The PDK used here is ASAP7 with modified .lib files: the timing, capacitance and power values were changed, while the .lef, .gds and wire RC files are unchanged. All results below are for the modified .lib, and differ from what the original PDK gives.

[config.mk]
export PLATFORM = asap7
export DESIGN_NAME = regfile_param
export DESIGN_NICKNAME = d
export VERILOG_FILES = /design/src/rtl/regfile_pkg.sv /design/src/rtl/regfile_dump_ctrl.sv /design/src/rtl/regfile_param.sv
export SDC_FILE = /design/constraint.sdc
export NUM_CORES = 2
export LEC_CHECK = 0
export BUFFER_PORTS_ARGS = -buffer_cell BUFx2_ASAP7_75t_R
export CAP_MARGIN = 10
export CORE_MARGIN = 2.5
export CORE_UTILIZATION = 58
export CORNER = TC
export DETAILED_ROUTE_END_ITERATION = 8
export PLACE_DENSITY = 0.8
export RECOVER_POWER = 100
export SYNTH_ARGS = -nofsm -noshare
export SYNTH_HDL_FRONTEND = slang
export SYNTH_SLANG_ARGS = --single-unit
export TC_NLDM_LIB_FILES = /design/modified/asap7sc7p5t_AO_RVT_TT_nldm_211120.lib /design/modified/asap7sc7p5t_INVBUF_RVT_TT_nldm_220122.lib /design/modified/asap7sc7p5t_OA_RVT_TT_nldm_211120.lib /design/modified/asap7sc7p5t_SIMPLE_RVT_TT_nldm_211120.lib /design/modified/asap7sc7p5t_SEQ_RVT_TT_nldm_220123.lib
[constraint.sdc]
# times in ps, capacitances in fF
create_clock -name clk -period 3850 [get_ports clk]
set_input_delay 770 -clock clk [delete_from_list [all_inputs] [get_ports clk]]
set_output_delay 770 -clock clk [all_outputs]
set_load 1 [all_outputs]
[src/rtl/regfile_pkg.sv]
// Purpose: shared defaults and dump FSM encoding for the parametrised register file.
// Latency: n/a (types and constants only).
// Backpressure: n/a.
package regfile_pkg;

    localparam int RF_DATA_W = 32;
    localparam int RF_ADDR_W = 5;
    localparam int RF_NREGS  = 32;

    typedef enum logic {
        DUMP_IDLE = 1'b0,
        DUMP_SEND = 1'b1
    } dump_state_t;

endpackage

[src/rtl/regfile_dump_ctrl.sv]
// Purpose: debug dump sequencer; walks register indices 0..NREGS-1 and holds each word.
// Latency: first word valid one cycle after dump_start; then one word per accepted handshake.
// Backpressure: the held word (data/addr/last) stays frozen while o_valid=1 and i_ready=0.
module regfile_dump_ctrl
    import regfile_pkg::*;
#(
    parameter int DATA_W = RF_DATA_W,
    parameter int ADDR_W = RF_ADDR_W,
    parameter int NREGS  = RF_NREGS
) (
    input  logic              clk,
    input  logic              rst,
    input  logic              i_start,
    input  logic              i_ready,
    input  logic [DATA_W-1:0] i_rd_val,
    output logic [ADDR_W-1:0] o_rd_idx,
    output logic              o_valid,
    output logic [ADDR_W-1:0] o_addr,
    output logic [DATA_W-1:0] o_data,
    output logic              o_last,
    output logic              o_busy
);

    localparam logic [ADDR_W-1:0] LAST_IDX = ADDR_W'(NREGS - 1);

    dump_state_t       r_state;
    logic [ADDR_W-1:0] r_idx;
    logic [DATA_W-1:0] r_data;
    logic              r_valid;
    logic              r_last;
    logic              r_busy;
    logic [ADDR_W-1:0] w_next_idx;
    logic              w_hs;

    assign w_next_idx = r_idx + 1'b1;
    assign w_hs       = r_valid & i_ready;

    // Index the top level must read this cycle: 0 when starting, else the next word.
    always_comb begin
        o_rd_idx = '0;
        if (r_state == DUMP_SEND) begin
            o_rd_idx = w_next_idx;
        end
    end

    // Dump FSM: capture a word on start or on each accepted handshake, stop after the last.
    always_ff @(posedge clk or posedge rst) begin
        if (rst) begin
            r_state <= DUMP_IDLE;
            r_idx   <= '0;
            r_data  <= '0;
            r_valid <= 1'b0;
            r_last  <= 1'b0;
            r_busy  <= 1'b0;
        end else begin
            case (r_state)
                DUMP_IDLE: begin
                    if (i_start) begin
                        r_idx   <= '0;
                        r_data  <= i_rd_val;
                        r_valid <= 1'b1;
                        r_busy  <= 1'b1;
                        r_last  <= (LAST_IDX == '0);
                        r_state <= DUMP_SEND;
                    end
                end
                DUMP_SEND: begin
                    if (w_hs) begin
                        if (r_idx == LAST_IDX) begin
                            r_valid <= 1'b0;
                            r_busy  <= 1'b0;
                            r_last  <= 1'b0;
                            r_state <= DUMP_IDLE;
                        end else begin
                            r_idx  <= w_next_idx;
                            r_data <= i_rd_val;
                            r_last <= (w_next_idx == LAST_IDX);
                        end
                    end
                end
                default: r_state <= DUMP_IDLE;
            endcase
        end
    end

    assign o_valid = r_valid;
    assign o_addr  = r_idx;
    assign o_data  = r_data;
    assign o_last  = r_last;
    assign o_busy  = r_busy;

endmodule

[src/rtl/regfile_param.sv]
// Purpose: 2-read/1-write register file with write bypass, stall hold and a debug dump stream.
// Latency: reads registered, 1 cycle; dump words one per cycle when the consumer is always ready.
// Backpressure: dump stream stalls on i_dump_ready=0; pipeline reads/writes are never blocked.
module regfile_param
    import regfile_pkg::*;
#(
    parameter int DATA_W   = RF_DATA_W,
    parameter int ADDR_W   = RF_ADDR_W,
    parameter int NREGS    = RF_NREGS,
    parameter int ZERO_REG = 1,
    parameter int BYPASS   = 1
) (
    input  logic              clk,
    input  logic              rst,
    input  logic              i_we,
    input  logic [ADDR_W-1:0] i_waddr,
    input  logic [DATA_W-1:0] i_wdata,
    input  logic [ADDR_W-1:0] i_raddr1,
    input  logic [ADDR_W-1:0] i_raddr2,
    input  logic              i_stall,
    output logic [DATA_W-1:0] o_rdata1,
    output logic [DATA_W-1:0] o_rdata2,
    input  logic              i_dump_start,
    input  logic              i_dump_ready,
    output logic              o_dump_valid,
    output logic [ADDR_W-1:0] o_dump_addr,
    output logic [DATA_W-1:0] o_dump_data,
    output logic              o_dump_last,
    output logic              o_dump_busy
);

    localparam logic [ADDR_W:0] NREGS_W = (ADDR_W + 1)'(NREGS);

    logic [DATA_W-1:0] r_regs [NREGS];
    logic [DATA_W-1:0] r_rdata1;
    logic [DATA_W-1:0] r_rdata2;

    logic              w_wr_ok;
    logic [ADDR_W-1:0] w_dump_idx;
    logic [DATA_W-1:0] w_rval1;
    logic [DATA_W-1:0] w_rval2;
    logic [DATA_W-1:0] w_dval;

    // Address is backed by real storage (in range and not the hard-wired zero register).
    function automatic logic f_addr_ok(input logic [ADDR_W-1:0] a);
        return ({1'b0, a} < NREGS_W) && !((ZERO_REG != 0) && (a == '0));
    endfunction

    // Architectural read value including same-cycle forwarding of an accepted write.
    function automatic logic [DATA_W-1:0] f_value(
        input logic [ADDR_W-1:0] a,
        input logic [DATA_W-1:0] stored,
        input logic              wr_ok,
        input logic [ADDR_W-1:0] wa,
        input logic [DATA_W-1:0] wd
    );
        logic [DATA_W-1:0] v;
        v = '0;
        if (f_addr_ok(a)) begin
            if ((BYPASS != 0) && wr_ok && (wa == a)) begin
                v = wd;
            end else begin
                v = stored;
            end
        end
        return v;
    endfunction

    assign w_wr_ok = i_we && f_addr_ok(i_waddr);

    // Three independent read muxes: two pipeline ports and the dump engine.
    always_comb begin
        w_rval1 = f_value(i_raddr1, r_regs[i_raddr1], w_wr_ok, i_waddr, i_wdata);
        w_rval2 = f_value(i_raddr2, r_regs[i_raddr2], w_wr_ok, i_waddr, i_wdata);
        w_dval  = f_value(w_dump_idx, r_regs[w_dump_idx], w_wr_ok, i_waddr, i_wdata);
    end

    // Storage array; dropped writes (out of range or zero register) leave it untouched.
    always_ff @(posedge clk or posedge rst) begin
        if (rst) begin
            for (int i = 0; i < NREGS; i++) begin
                r_regs[i] <= '0;
            end
        end else if (w_wr_ok) begin
            r_regs[i_waddr] <= i_wdata;
        end
    end

    // Registered read ports, frozen while the pipeline is stalled.
    always_ff @(posedge clk or posedge rst) begin
        if (rst) begin
            r_rdata1 <= '0;
            r_rdata2 <= '0;
        end else if (!i_stall) begin
            r_rdata1 <= w_rval1;
            r_rdata2 <= w_rval2;
        end
    end

    assign o_rdata1 = r_rdata1;
    assign o_rdata2 = r_rdata2;

    regfile_dump_ctrl #(
        .DATA_W (DATA_W),
        .ADDR_W (ADDR_W),
        .NREGS  (NREGS)
    ) u_dump (
        .clk      (clk),
        .rst      (rst),
        .i_start  (i_dump_start),
        .i_ready  (i_dump_ready),
        .i_rd_val (w_dval),
        .o_rd_idx (w_dump_idx),
        .o_valid  (o_dump_valid),
        .o_addr   (o_dump_addr),
        .o_data   (o_dump_data),
        .o_last   (o_dump_last),
        .o_busy   (o_dump_busy)
    );

endmodule

[asap7_excerpts/config.mk]
# From asap7/config.mk (excerpt)
# A value set with ?= is a default, which the design's own settings replace.
export DONT_USE_CELLS          = *x1p*_ASAP7* *xp*_ASAP7*
export DONT_USE_CELLS          += SDF* ICG*
export IO_PLACER_H             ?= M4
export IO_PLACER_V             ?= M5
export MIN_ROUTING_LAYER       ?= M2
export MIN_CLK_ROUTING_LAYER   ?= M4
export MAX_ROUTING_LAYER       ?= M7
[asap7_excerpts/tech.lef]
# From asap7/lef/asap7_tech_1x_201209.lef (excerpt)
LAYER M1
  TYPE ROUTING ;
  DIRECTION VERTICAL ;
  PITCH 0.036 ;
  WIDTH 0.018 ;
END M1
LAYER M2
  TYPE ROUTING ;
  DIRECTION HORIZONTAL ;
  WIDTH 0.018 ;
  PITCH 0.045 0.036 ;
END M2
LAYER M3
  TYPE ROUTING ;
  DIRECTION VERTICAL ;
  PITCH 0.036 ;
  WIDTH 0.018 ;
END M3
LAYER M4
  TYPE ROUTING ;
  DIRECTION HORIZONTAL ;
  PITCH 0.048 ;
  WIDTH 0.024 ;
END M4
LAYER M5
  TYPE ROUTING ;
  DIRECTION VERTICAL ;
  PITCH 0.048 ;
  WIDTH 0.024 ;
END M5
LAYER M6
  TYPE ROUTING ;
  DIRECTION HORIZONTAL ;
  PITCH 0.064 ;
  WIDTH 0.032 ;
END M6
LAYER M7
  TYPE ROUTING ;
  DIRECTION VERTICAL ;
  PITCH 0.064 ;
  WIDTH 0.032 ;
  TYPE ROUTING ;
  DIRECTION VERTICAL ;
END M7
# From asap7/lef/asap7sc7p5t_28_R_1x_220121a.lef (excerpt)
SITE asap7sc7p5t
  CLASS CORE ;
  SIZE 0.054 BY 0.270 ;
END asap7sc7p5t
[asap7_excerpts/setRC.tcl]
# From asap7/setRC.tcl (excerpt)
# kohm/um and fF/um, for estimates until the routed wires are extracted.
set_layer_rc -layer M2 -resistance 4.62311E-02 -capacitance 1.84542E-01
set_layer_rc -layer M3 -resistance 3.63251E-02 -capacitance 1.53955E-01
set_layer_rc -layer M4 -resistance 2.03083E-02 -capacitance 1.89434E-01
set_layer_rc -layer M5 -resistance 1.93005E-02 -capacitance 1.71593E-01
set_layer_rc -layer M6 -resistance 1.18619E-02 -capacitance 1.76146E-01
set_layer_rc -layer M7 -resistance 1.25311E-02 -capacitance 1.47030E-01
set_wire_rc -signal -resistance 3.23151E-02 -capacitance 1.73323E-01
set_wire_rc -clock -resistance 5.13971E-02 -capacitance 1.44549E-01
[asap7_excerpts/modified/cells.lib]
/* Modified .lib (not the original ASAP7 values) */
/* An excerpt, not the whole library; the values are the modified ones that the flow read. Cells:
   for some kinds of gate, the type with the most instances after synthesis. It also covers part of
   the worst setup path after synthesis. Some of that path's arcs have their delay table, with only
   the index points near the path's slews and loads. Of an arc's conditions, only those that set its
   delay on the path are kept. Further tables are examples, with their first few index points only.
   Units and nominal conditions, the same in each file, are given once. Other cells, attributes and
   tables are omitted. */
/* /design/modified/asap7sc7p5t_AO_RVT_TT_nldm_211120.lib (modified) */
library (asap7sc7p5t_AO_RVT_TT_nldm_211120) {
  delay_model : table_lookup;
  capacitive_load_unit (1,ff);
  leakage_power_unit : "1pW";
  time_unit : "1ps";
  voltage_unit : "1V";
  nom_voltage : 0.7;
  lu_table_template (delay_template_7x7_x1) {
    variable_1 : input_net_transition;
    variable_2 : total_output_net_capacitance;
  }
  cell (AO21x1_ASAP7_75t_R) {
    area : 0.08748;
    leakage_power () {
      value : 134.68;
    }
    pin (Y) {
      direction : output;
      function : "(A1 * A2) + (B)";
      max_capacitance : 46.08;
      timing () {
        related_pin : "A1";
        timing_sense : positive_unate;
        timing_type : combinational;
        cell_rise (delay_template_7x7_x1) {
          index_1 ("5, 10");
          index_2 ("0.72, 1.44");
          values ( \
            "9.42396, 11.2736", \
            "10.0502, 11.8989" \
          );
        }
      }
    }
    pin (A1) {
      direction : input;
      capacitance : 0.644989;
    }
    pin (A2) {
      direction : input;
      capacitance : 0.661223;
    }
    pin (B) {
      direction : input;
      capacitance : 0.662055;
    }
  }
}
/* /design/modified/asap7sc7p5t_INVBUF_RVT_TT_nldm_220122.lib (modified) */
library (asap7sc7p5t_INVBUF_RVT_TT_nldm_211120) {
  lu_table_template (delay_template_7x7_x1) {
    variable_1 : input_net_transition;
    variable_2 : total_output_net_capacitance;
  }
  cell (BUFx2_ASAP7_75t_R) {
    area : 0.0729;
    leakage_power () {
      value : 90.0412;
    }
    pin (Y) {
      direction : output;
      function : "A";
      max_capacitance : 92.16;
      timing () {
        related_pin : "A";
        timing_sense : positive_unate;
        timing_type : combinational;
        cell_rise (delay_template_7x7_x1) {
          index_1 ("5, 10, 20");
          index_2 ("5.76, 11.52, 23.04");
          values ( \
            "19.1099, 27.4449, 43.9005", \
            "20.4342, 28.7196, 45.1571", \
            "22.7053, 30.9887, 47.4602" \
          );
        }
        cell_fall (delay_template_7x7_x1) {
          index_1 ("5, 10, 20, 40");
          index_2 ("2.88, 5.76, 11.52");
          values ( \
            "15.4927, 19.282, 26.2503", \
            "16.7218, 20.5114, 27.4801", \
            "19.3098, 23.0512, 30.0933", \
            "24.0636, 27.8681, 34.8648" \
          );
        }
      }
    }
    pin (A) {
      direction : input;
      capacitance : 0.571679;
    }
  }
  cell (INVx1_ASAP7_75t_R) {
    area : 0.04374;
    leakage_power () {
      value : 28.6489;
    }
    pin (Y) {
      direction : output;
      function : "!A";
      max_capacitance : 46.08;
      timing () {
        related_pin : "A";
        timing_sense : negative_unate;
        timing_type : combinational;
        cell_rise (delay_template_7x7_x1) {
          index_1 ("10, 20");
          index_2 ("2.88, 5.76, 11.52");
          values ( \
            "16.101, 26.7263, 47.8406", \
            "19.6831, 30.1855, 51.1889" \
          );
        }
      }
    }
    pin (A) {
      direction : input;
      capacitance : 0.607529;
    }
  }
}
/* /design/modified/asap7sc7p5t_OA_RVT_TT_nldm_211120.lib (modified) */
library (asap7sc7p5t_OA_RVT_TT_nldm_211120) {
  lu_table_template (delay_template_7x7_x1) {
    variable_1 : input_net_transition;
    variable_2 : total_output_net_capacitance;
  }
  power_lut_template (power_template_7x7_x1) {
    variable_1 : input_transition_time;
    variable_2 : total_output_net_capacitance;
  }
  cell (OA211x2_ASAP7_75t_R) {
    area : 0.11664;
    leakage_power () {
      value : 91.8987;
    }
    pin (Y) {
      direction : output;
      function : "(A1 * B * C) + (A2 * B * C)";
      max_capacitance : 92.16;
      internal_power () {
        related_pin : "C";
        when : "(!A1 * A2 * B)";
        rise_power (power_template_7x7_x1) {
          index_1 ("5, 10");
          index_2 ("1.44, 2.88");
          values ( \
            "0.162381, 0.167715", \
            "0.160681, 0.166135" \
          );
        }
      }
    }
    pin (A1) {
      direction : input;
      capacitance : 0.502735;
    }
    pin (A2) {
      direction : input;
      capacitance : 0.532415;
    }
    pin (B) {
      direction : input;
      capacitance : 0.405626;
    }
    pin (C) {
      direction : input;
      capacitance : 0.416588;
    }
  }
  cell (OA21x2_ASAP7_75t_R) {
    area : 0.10206;
    pin (Y) {
      direction : output;
      function : "(A1 * B) + (A2 * B)";
      max_capacitance : 92.16;
      timing () {
        related_pin : "B";
        timing_sense : positive_unate;
        timing_type : combinational;
        when : "(A1 * !A2)";
        cell_rise (delay_template_7x7_x1) {
          index_1 ("10, 20");
          index_2 ("1.44, 2.88");
          values ( \
            "14.6839, 17.0365", \
            "16.1487, 18.4976" \
          );
        }
      }
    }
    pin (A1) {
      direction : input;
      capacitance : 0.571325;
    }
    pin (A2) {
      direction : input;
      capacitance : 0.602438;
    }
    pin (B) {
      direction : input;
      capacitance : 0.589834;
    }
  }
}
/* /design/modified/asap7sc7p5t_SIMPLE_RVT_TT_nldm_211120.lib (modified) */
library (asap7sc7p5t_SIMPLE_RVT_TT_nldm_211120) {
  lu_table_template (delay_template_7x7_x1) {
    variable_1 : input_net_transition;
    variable_2 : total_output_net_capacitance;
  }
  power_lut_template (power_template_7x7_x1) {
    variable_1 : input_transition_time;
    variable_2 : total_output_net_capacitance;
  }
  cell (AND2x2_ASAP7_75t_R) {
    area : 0.08748;
    pin (Y) {
      direction : output;
      function : "(A * B)";
      max_capacitance : 92.16;
      timing () {
        related_pin : "A";
        timing_sense : positive_unate;
        timing_type : combinational;
        cell_rise (delay_template_7x7_x1) {
          index_1 ("20, 40, 80");
          index_2 ("1.44, 2.88");
          values ( \
            "15.296, 17.6728", \
            "17.8257, 20.2421", \
            "21.46, 23.9799" \
          );
        }
      }
    }
    pin (A) {
      direction : input;
      capacitance : 0.492993;
    }
    pin (B) {
      direction : input;
      capacitance : 0.536848;
    }
  }
  cell (AND3x1_ASAP7_75t_R) {
    area : 0.08748;
    leakage_power () {
      value : 108.821;
    }
    pin (Y) {
      direction : output;
      function : "(A * B * C)";
      max_capacitance : 46.08;
    }
    pin (A) {
      direction : input;
      capacitance : 0.60155;
    }
    pin (B) {
      direction : input;
      capacitance : 0.564075;
    }
    pin (C) {
      direction : input;
      capacitance : 0.563336;
    }
  }
  cell (NAND2x1_ASAP7_75t_R) {
    area : 0.08748;
    leakage_power () {
      value : 62.0401;
    }
    pin (Y) {
      direction : output;
      function : "(!A) + (!B)";
      max_capacitance : 46.08;
      timing () {
        related_pin : "B";
        timing_sense : negative_unate;
        timing_type : combinational;
        cell_rise (delay_template_7x7_x1) {
          index_1 ("10, 20, 40, 80");
          index_2 ("0.72, 1.44");
          values ( \
            "6.70692, 8.69128", \
            "8.78354, 11.0747", \
            "11.7321, 14.8581", \
            "15.9408, 20.2597" \
          );
        }
      }
      internal_power () {
        related_pin : "B";
        rise_power (power_template_7x7_x1) {
          index_1 ("5, 10");
          index_2 ("0.72, 1.44, 2.88");
          values ( \
            "0.176444, 0.183463, 0.189148", \
            "0.169503, 0.175002, 0.181363" \
          );
        }
      }
    }
    pin (A) {
      direction : input;
      capacitance : 1.0793;
    }
    pin (B) {
      direction : input;
      capacitance : 1.07946;
    }
  }
  cell (NOR2x1_ASAP7_75t_R) {
    area : 0.08748;
    leakage_power () {
      value : 93.5516;
    }
    pin (Y) {
      direction : output;
      function : "(!A * !B)";
      max_capacitance : 46.08;
      timing () {
        related_pin : "A";
        timing_sense : negative_unate;
        timing_type : combinational;
        cell_rise (delay_template_7x7_x1) {
          index_1 ("5, 10, 20");
          index_2 ("0.72, 1.44, 2.88");
          values ( \
            "8.83134, 11.501, 16.7604", \
            "10.2621, 12.9529, 18.2395", \
            "12.5337, 15.5278, 20.8429" \
          );
        }
      }
    }
    pin (A) {
      direction : input;
      capacitance : 0.911238;
    }
    pin (B) {
      direction : input;
      capacitance : 0.925634;
    }
  }
  cell (OR3x1_ASAP7_75t_R) {
    area : 0.08748;
    leakage_power () {
      value : 100.762;
    }
    pin (Y) {
      direction : output;
      function : "(A) + (B) + (C)";
      max_capacitance : 46.08;
      timing () {
        related_pin : "A";
        timing_sense : positive_unate;
        timing_type : combinational;
        cell_rise (delay_template_7x7_x1) {
          index_1 ("5, 10, 20");
          index_2 ("0.72, 1.44");
          values ( \
            "7.31759, 9.00075", \
            "8.23922, 9.9192", \
            "9.82047, 11.5045" \
          );
        }
      }
    }
    pin (A) {
      direction : input;
      capacitance : 0.715726;
    }
    pin (B) {
      direction : input;
      capacitance : 0.669205;
    }
    pin (C) {
      direction : input;
      capacitance : 0.669551;
    }
  }
  cell (TIEHIx1_ASAP7_75t_R) {
    area : 0.04374;
    leakage_power () {
      value : 1.00836;
    }
    pin (H) {
      direction : output;
      function : "1";
    }
  }
  cell (XNOR2x2_ASAP7_75t_R) {
    area : 0.16038;
    leakage_power () {
      value : 234.172;
    }
    pin (Y) {
      direction : output;
      function : "(A * B) + (!A * !B)";
      max_capacitance : 92.16;
      timing () {
        related_pin : "A";
        timing_sense : positive_unate;
        timing_type : combinational;
        when : "B";
        cell_rise (delay_template_7x7_x1) {
          index_1 ("5, 10");
          index_2 ("1.44, 2.88, 5.76");
          values ( \
            "13.6299, 15.9301, 19.8804", \
            "14.3485, 16.6485, 20.5995" \
          );
        }
      }
    }
    pin (A) {
      direction : input;
      capacitance : 0.933749;
    }
    pin (B) {
      direction : input;
      capacitance : 0.902734;
    }
  }
}
/* /design/modified/asap7sc7p5t_SEQ_RVT_TT_nldm_220123.lib (modified) */
library (asap7sc7p5t_SEQ_RVT_TT_nldm_220123) {
  lu_table_template (delay_template_7x7) {
    variable_1 : input_net_transition;
    variable_2 : total_output_net_capacitance;
  }
  power_lut_template (passive_power_template_7x1) {
    variable_1 : input_transition_time;
  }
  cell (DFFASRHQNx1_ASAP7_75t_R) {
    area : 0.37908;
    leakage_power () {
      value : 219.302;
    }
    pin (QN) {
      direction : output;
      function : "IQN";
      max_capacitance : 46.08;
      timing () {
        related_pin : "CLK";
        timing_sense : non_unate;
        timing_type : rising_edge;
        cell_rise (delay_template_7x7) {
          index_1 ("5, 10");
          index_2 ("0.72, 1.44, 2.88");
          values ( \
            "36.4131, 40.0955, 46.1511", \
            "37.6376, 41.3189, 47.3786" \
          );
        }
      }
    }
    pin (CLK) {
      direction : input;
      capacitance : 0.513818;
      internal_power () {
        when : "(!D * !RESETN * !SETN * !QN)";
        rise_power (passive_power_template_7x1) {
          index_1 ("5, 10, 20");
          values ( \
            "0.37382, 0.369751, 0.362919" \
          );
        }
      }
    }
    pin (D) {
      direction : input;
      capacitance : 0.623464;
    }
    pin (RESETN) {
      direction : input;
      capacitance : 0.821167;
    }
    pin (SETN) {
      direction : input;
      capacitance : 1.19819;
    }
    ff (IQN,IQNN) {
      clear : "!SETN";
      clocked_on : "CLK";
      next_state : "!D";
      preset : "!RESETN";
    }
  }
}
The following results are with the modified .lib, not the original.
## Word level (Yosys, flattened, before mapping)

Index checks and enable logic that the tools add are counted.

- Multiplexer cells: 39
- Equality and inequality tests: 9
- Reductions and logical operators: 13
- $lt $le $gt $ge: 5
- Bitwise logic cells: 6
- Add/sub/neg operators: 1

Operators by type and width:

| operator | number |
|---|---|
| $bwmux W1024 | 1 |
| $mux W32 | 16 |
| $bmux W32 S5 | 3 |
| $demux W32 S5 | 1 |
| $pmux W32 S2 | 1 |
| $ge A6 B6 Y1 const B | 4 |
| $not A5 Y6 | 4 |
| $logic_not A5 Y1 | 4 |
| $mux W5 | 4 |
| $eq A5 B5 Y1 | 3 |
| $eq A5 B5 Y1 const B | 2 |
| $pmux W5 S2 | 1 |
| $mux W1 | 9 |
| $ne A2 B2 Y1 const B | 4 |
| $lt A6 B1 Y1 const B | 1 |
| $pmux W1 S2 | 3 |
| $reduce_and A3 Y1 | 2 |
| $add A5 B1 Y5 const B | 1 |
| $logic_and A1 B1 Y1 | 5 |
| $reduce_and A2 Y1 | 1 |
| $and A1 B1 Y1 | 1 |
| $logic_not A1 Y1 | 1 |
| $not A1 Y1 | 1 |

- Register bits after elaboration: 1128
- Logic and storage cells: 112

## Logic depth before layout (Yosys ltp)

- Word-level depth: 11
- Gate-level depth with buffers: 11
- Mapped depth without buffers: 7

## By module

From an unflattened synthesis, not the netlist that was laid out.

- Cells, all modules: 9144
- Area, all modules: 1155.246 um^2

By module, submodules not included:

| module | area each (um^2) | instances | cells each |
|---|---|---|---|
| regfile_param | 1126.801 | 1 | 8950 |
| regfile_dump_ctrl | 28.446 | 1 | 194 |

## Worst setup path before layout

No wires, ideal clock.

- Path kind: input -> register
- From: input i_waddr[2]
- To: register r_regs[216] (netlist name)
- Path slack: 2898.3 ps
- Cell stages on the path: 9
- Setup time: 13.0 ps
- Arrival: 938.7 ps
- Cells stage by stage: BUFx2 -> INVx1 -> AND2x2 -> AND3x1 -> BUFx2 -> NAND2x1 -> BUFx2 -> NAND2x1 -> OA21x2

- Cells in the longest elaborated chain, start to end: 6
- Elaborated cells on any way between the ends: 10
- Classes of those cells: order compare (2); mux (3); bitwise (1); reduce/logical (4)

Ends and longest elaborated chain:

| element | RTL line | RTL |
|---|---|---|
| start: declaration | regfile_param.sv:16 | `input logic [ADDR_W-1:0] i_waddr,` |
| $not A5 Y6 (implied by the code) | regfile_param.sv:85 | `r_regs[i_waddr] <= i_wdata;` |
| $ge A6 B6 Y1 (implied by the code) / $lt A6 B1 Y1 (equally long branches) | regfile_param.sv:85 |  |
| $logic_and A1 B1 Y1 (implied by the code) | regfile_param.sv:85 |  |
| $mux W32 (implied by the code) | regfile_param.sv:85 |  |
| $demux W32 S5 | regfile_param.sv:85 |  |
| $bwmux W1024 | regfile_param.sv:85 |  |
| end signal: indexed assignment | regfile_param.sv:85 |  |
| end: declaration | regfile_param.sv:34 | `logic [DATA_W-1:0] r_regs [NREGS];` |

Parallel ways exist; a longest one is shown, timed or not.
A chain may end at the register's enable or synchronous reset.

## Use of the excerpt's cells after synthesis

Cells by type:

| cell | number | total area (um^2) |
|---|---|---|
| NAND2x1 | 1582 | 138.393 |
| OA211x2 | 1102 | 128.537 |
| DFFASRHQNx1 | 1096 | 415.472 |
| OA21x2 | 1053 | 107.469 |
| BUFx2 | 1009 | 73.556 |
| AO21x1 | 902 | 78.907 |
| INVx1 | 650 | 28.431 |
| OR3x1 | 568 | 49.689 |
| AND3x1 | 293 | 25.632 |
| AND2x2 | 103 | 9.010 |
| NOR2x1 | 101 | 8.835 |
| XNOR2x2 | 16 | 2.566 |
| TIEHIx1 | 1 | 0.044 |
| other types (28) | 754 | 97.365 |
| total | 9230 | 1163.907 |

## Cell delays on the worst setup path before layout

No wires, ideal clock.

- Path kind: input -> register
- Arrival at the input port: 770.0 ps

Arc by arc:

| cell | pins | edges | input transition (ps) | fanout | load (fF) | cell delay (ps) |
|---|---|---|---|---|---|---|
| BUFx2 | A to Y | fall to fall | 0.0 | 9 | 6.86 | 19.4 |
| INVx1 | A to Y | fall to rise | 19.6 | 3 | 3.00 | 20.0 |
| AND2x2 | A to Y | rise to rise | 27.9 | 3 | 1.69 | 16.7 |
| AND3x1 | C to Y | rise to rise | 8.7 | 1 | 0.57 | 15.4 |
| BUFx2 | A to Y | rise to rise | 7.8 | 7 | 6.03 | 20.2 |
| NAND2x1 | B to Y | rise to fall | 21.6 | 10 | 7.75 | 21.3 |
| BUFx2 | A to Y | fall to fall | 33.9 | 10 | 10.79 | 32.5 |
| NAND2x1 | B to Y | fall to rise | 29.0 | 1 | 0.59 | 9.6 |
| OA21x2 | B to Y | rise to rise | 12.0 | 1 | 0.62 | 13.6 |

- Arrival: 938.7 ps
- Data required time: 3837.0 ps
- Path slack: 2898.3 ps

The following results are with the modified .lib, not the original.
==> flow_summary_export.csv <==
group,metric,value,unit
min_path,hp-start,"u_dump.o_data[17]$_DFFE_PP0P_",
die,die_h,49.8,um
placement,placed_cells,9996,
layout,fin_util,60.7,%
worst_setup_path,crit_type,"in2async",
synthesis,synthArstFlopShare,100,%
cts,cts_tree,"built",
timing,hold_viol,0,
synthesis,ys_warn_count,1,
die,io_pins,157,
placement,routabilityCongestion,0.651,
timing,worstMarginPinSlew,867,ps
layout,fillers,10200,
detailed_routing,drcViolationCount,0,
global_routing,grt_pass1_wl,59100,um
cts,htreeDepth,2,
layout,fin_area,0.00121,mm2
job,maxCapViolations,7,
synthesis,synth_compound_area_share,33.9,%
layout,final_cells,10100,
synthesis,synth_area_leaders,"DFFASRHQNx1, NAND2x1, OA211x2, OA21x2, AO21x1",
outcome,run_status,"finished, violations left",
die,die_x,49.8,um
global_routing,grt_overflow,0,
worst_setup_path,r2r_slack,3255,ps
synthesis,synth_comb_area_leader,"compound AO/OA/AOI/OAI gates",
synthesis,syn_inst,9230,
placement,io_buffers,156,
worst_setup_path,cp_max_fo,80,
die,row_count,165,
timing,fmax,642,MHz
outcome,violations,"max-capacitance violations, max-slew violations",
timing,skew,10.2,ps
worst_setup_path,ff2ff_path_depth,8,
synthesis,synth.most_common_cell,"NAND2x1",
synthesis,yosysSeqAreaShare,35.7,%
worst_setup_path,critPathLaunchType,"primary input",
cts,clock_path_buffers,3,
global_routing,grt_max_degree,225,
synthesis,synth-adder-area-share,0,%
synthesis,synth_area_per_cell,0.126,um2
cts,numCtsBuffers,60,
detailed_routing,avgViaCountPerCell,10.3,
cts,cts_resized,0,
synthesis,synthFlopType,"DFFASRHQNx1",
timing,rsz0062_at_grt,"false",
layout,nets,9707,
timing,setup_viol_count_final,0,
detailed_routing,vias,105000,
synthesis,synth.top_cell.area_share,35.7,%
cts,clock_sinks,1096,
cts,root_buffer,"BUFx16f",
timing,period_needed,1556,ps
worst_setup_path,crit_required,3937,ps
detailed_routing,drt-total-wl,43500,um
timing,finalMaxSlewViolations,910,
timing,setup_ws,2294,ps
min_path,worst_hold_path.endpoint,"u_dump.o_data[17]$_DFFE_PP0P_",
power,leakage,636,nW
cts,clk_pin_slew_worst_paths,13,ps
placement,hpwl,23600,um
worst_setup_path,crit_arrival,1643,ps
cts,postCtsSetupRepairBufs,0,
detailed_routing,drt-initial-drc-count,4194,
detailed_routing,drtPass1Iterations,8,
synthesis,synth.cell_area,0.00116,mm2
layout,insertedDiodeCount,0,
min_path,holdPathStages,1,
synthesis,synth_area_leader_cell,"DFFASRHQNx1",
global_routing,grt_pass1_vias,86500,
synthesis,synthTopCellsByCount,"NAND2x1, OA211x2, DFFASRHQNx1",
synthesis,ys_types,41,
layout,synthToLayoutAreaGrowth,3.88,%
timing,tns,0,ps
synthesis,synthSimpleGateAreaFrac,21.0,%
die,initial_core_util,58.4,%
global_routing,grt_usage,19.9,%
power,peakVddDrop,1320,uV
worst_setup_path,end_kind,"async pin",
cts,hold_buffers,0,
placement,place_area,0.00117,mm2
worst_setup_path,timing.rr.end,"u_dump.o_data[1]$_DFFE_PP0P_",
worst_setup_path,reg2reg_from,"u_dump.o_addr[0]$_DFFE_PP0P_",
timing,timing.final.crit_share,40.4,%
min_path,hold_class,"reg2reg",
detailed_routing,wire_per_inst,4.30,um
cts,clock_latency,79,ps
power,p_per_area,1510,mW/mm2
placement,pre_cts_slack,2619,ps
die,fp.coreArea,0.00199,mm2
die,dieArea,0.00248,mm2
synthesis,yosys_register_bits,1096,
layout,drive_gt1_share,30.2,%
synthesis,synth-xor-area-share,0.266,%
timing,max-slew-margin-rel,-171,%
detailed_routing,antenna_left,0,
## critical path, stage by stage
cell   delay [ps]
BUFx2          11
INVx1         275
BUFx2         129
BUFx2          93
BUFx2          96
BUFx2          92
## cell families after synthesis
kind of cell              count (synthesis)
xor gates and xnor gates                 19
DFF                                    1096
other                                     1
and+or+nand+nor                        2783
buffers and inverters                  1703
AOI/OAI and AO/OA                      3628
## layer usage
layer	up-vias	track usage (%)	wire (um)
M6	34	0.0839	159
M3	15000	39.2	19900
M4	2267	11.6	10700
M5	188	7.03	2720
M2	54600	39.9	9800
M7	-	0.578	156
M1	32500	-	-
## state kept, by name, indices dropped and copies added, names as in the netlist
| name | flops |
|---|---|
| o_rdata1 | 32 |
| o_rdata2 | 32 |
| r_regs | 992 |
| u_dump.o_addr | 5 |
| u_dump.o_data | 32 |
| u_dump.o_last | 1 |
| u_dump.o_valid | 1 |
| u_dump.r_state | 1 |
## final cells by class
class,instances,area (um2),area share [%]
Multi-Input combinational cell,6430,642,53.1
Clock buffer,85,30.7,2.54
Inverter,654,28.8,2.38
Tap cell,413,12.0,0.996
Clock inverter,25,3.32,0.275
Tie cell,1096,47.9,3.97
Sequential cell,1096,415,34.4
Timing Repair Buffer,316,28.7,2.37
## through the flow
stage | total power, mW | hold slack [ps]
CTS | 1.79 | 40.3
global placement | 1.48 | 40.5
global route | 1.84 | 40.7
floorplan | 1.37 | 37.3
detailed placement | 1.49 | 40.6
finish | 1.83 | 41.0
## worst max path at each step
stage | end | startpoint | cells past startpoint
5_1_grt | r_regs[297]$_DFFE_PP0P_ | rst | 6
6_report | r_regs[297]$_DFFE_PP0P_ | rst | 6
2_1_floorplan | o_rdata1[0]$_DFFE_PP0N_ | rst | 1
3_5_place_dp | r_regs[200]$_DFFE_PP0P_ | i_waddr[2] | 9
4_1_cts | r_regs[192]$_DFFE_PP0P_ | i_waddr[2] | 9
3_3_place_gp | o_rdata1[4]$_DFFE_PP0N_ | i_raddr1[0] | 11
## cell usage in the layout (no fill, tap or decap), types with 16 or more instances in the layout
cell type and n:
AND2x2 103, AND3x1 293, AO21x1 902, AO221x1 186, AO22x1 18, AO32x1 100, AO33x2 96, AOI21x1 33
AOI22x1 31, BUFx2 223, BUFx24 69, BUFx3 65, BUFx6f 18, DFFASRHQNx1 1096, INVx1 650, NAND2x1 1582
NOR2x1 101, OA211x2 1102, OA21x2 1053, OAI21x1 59, OR2x2 86, OR3x1 568, OR5x1 24, TIEHIx1 1096
XNOR2x2 16
## report_power, final
| part | internal, mW | total (mW) | switching [mW] |
|---|---|---|---|
| clock network | 0.168 | 0.309 | 0.140 |
| logic | 0.392 | 0.881 | 0.488 |
| registers | 0.561 | 0.640 | 0.0788 |
| total | 1.12 | 1.83 | 0.707 |
Note: power is estimated with default switching activity, not from simulation.
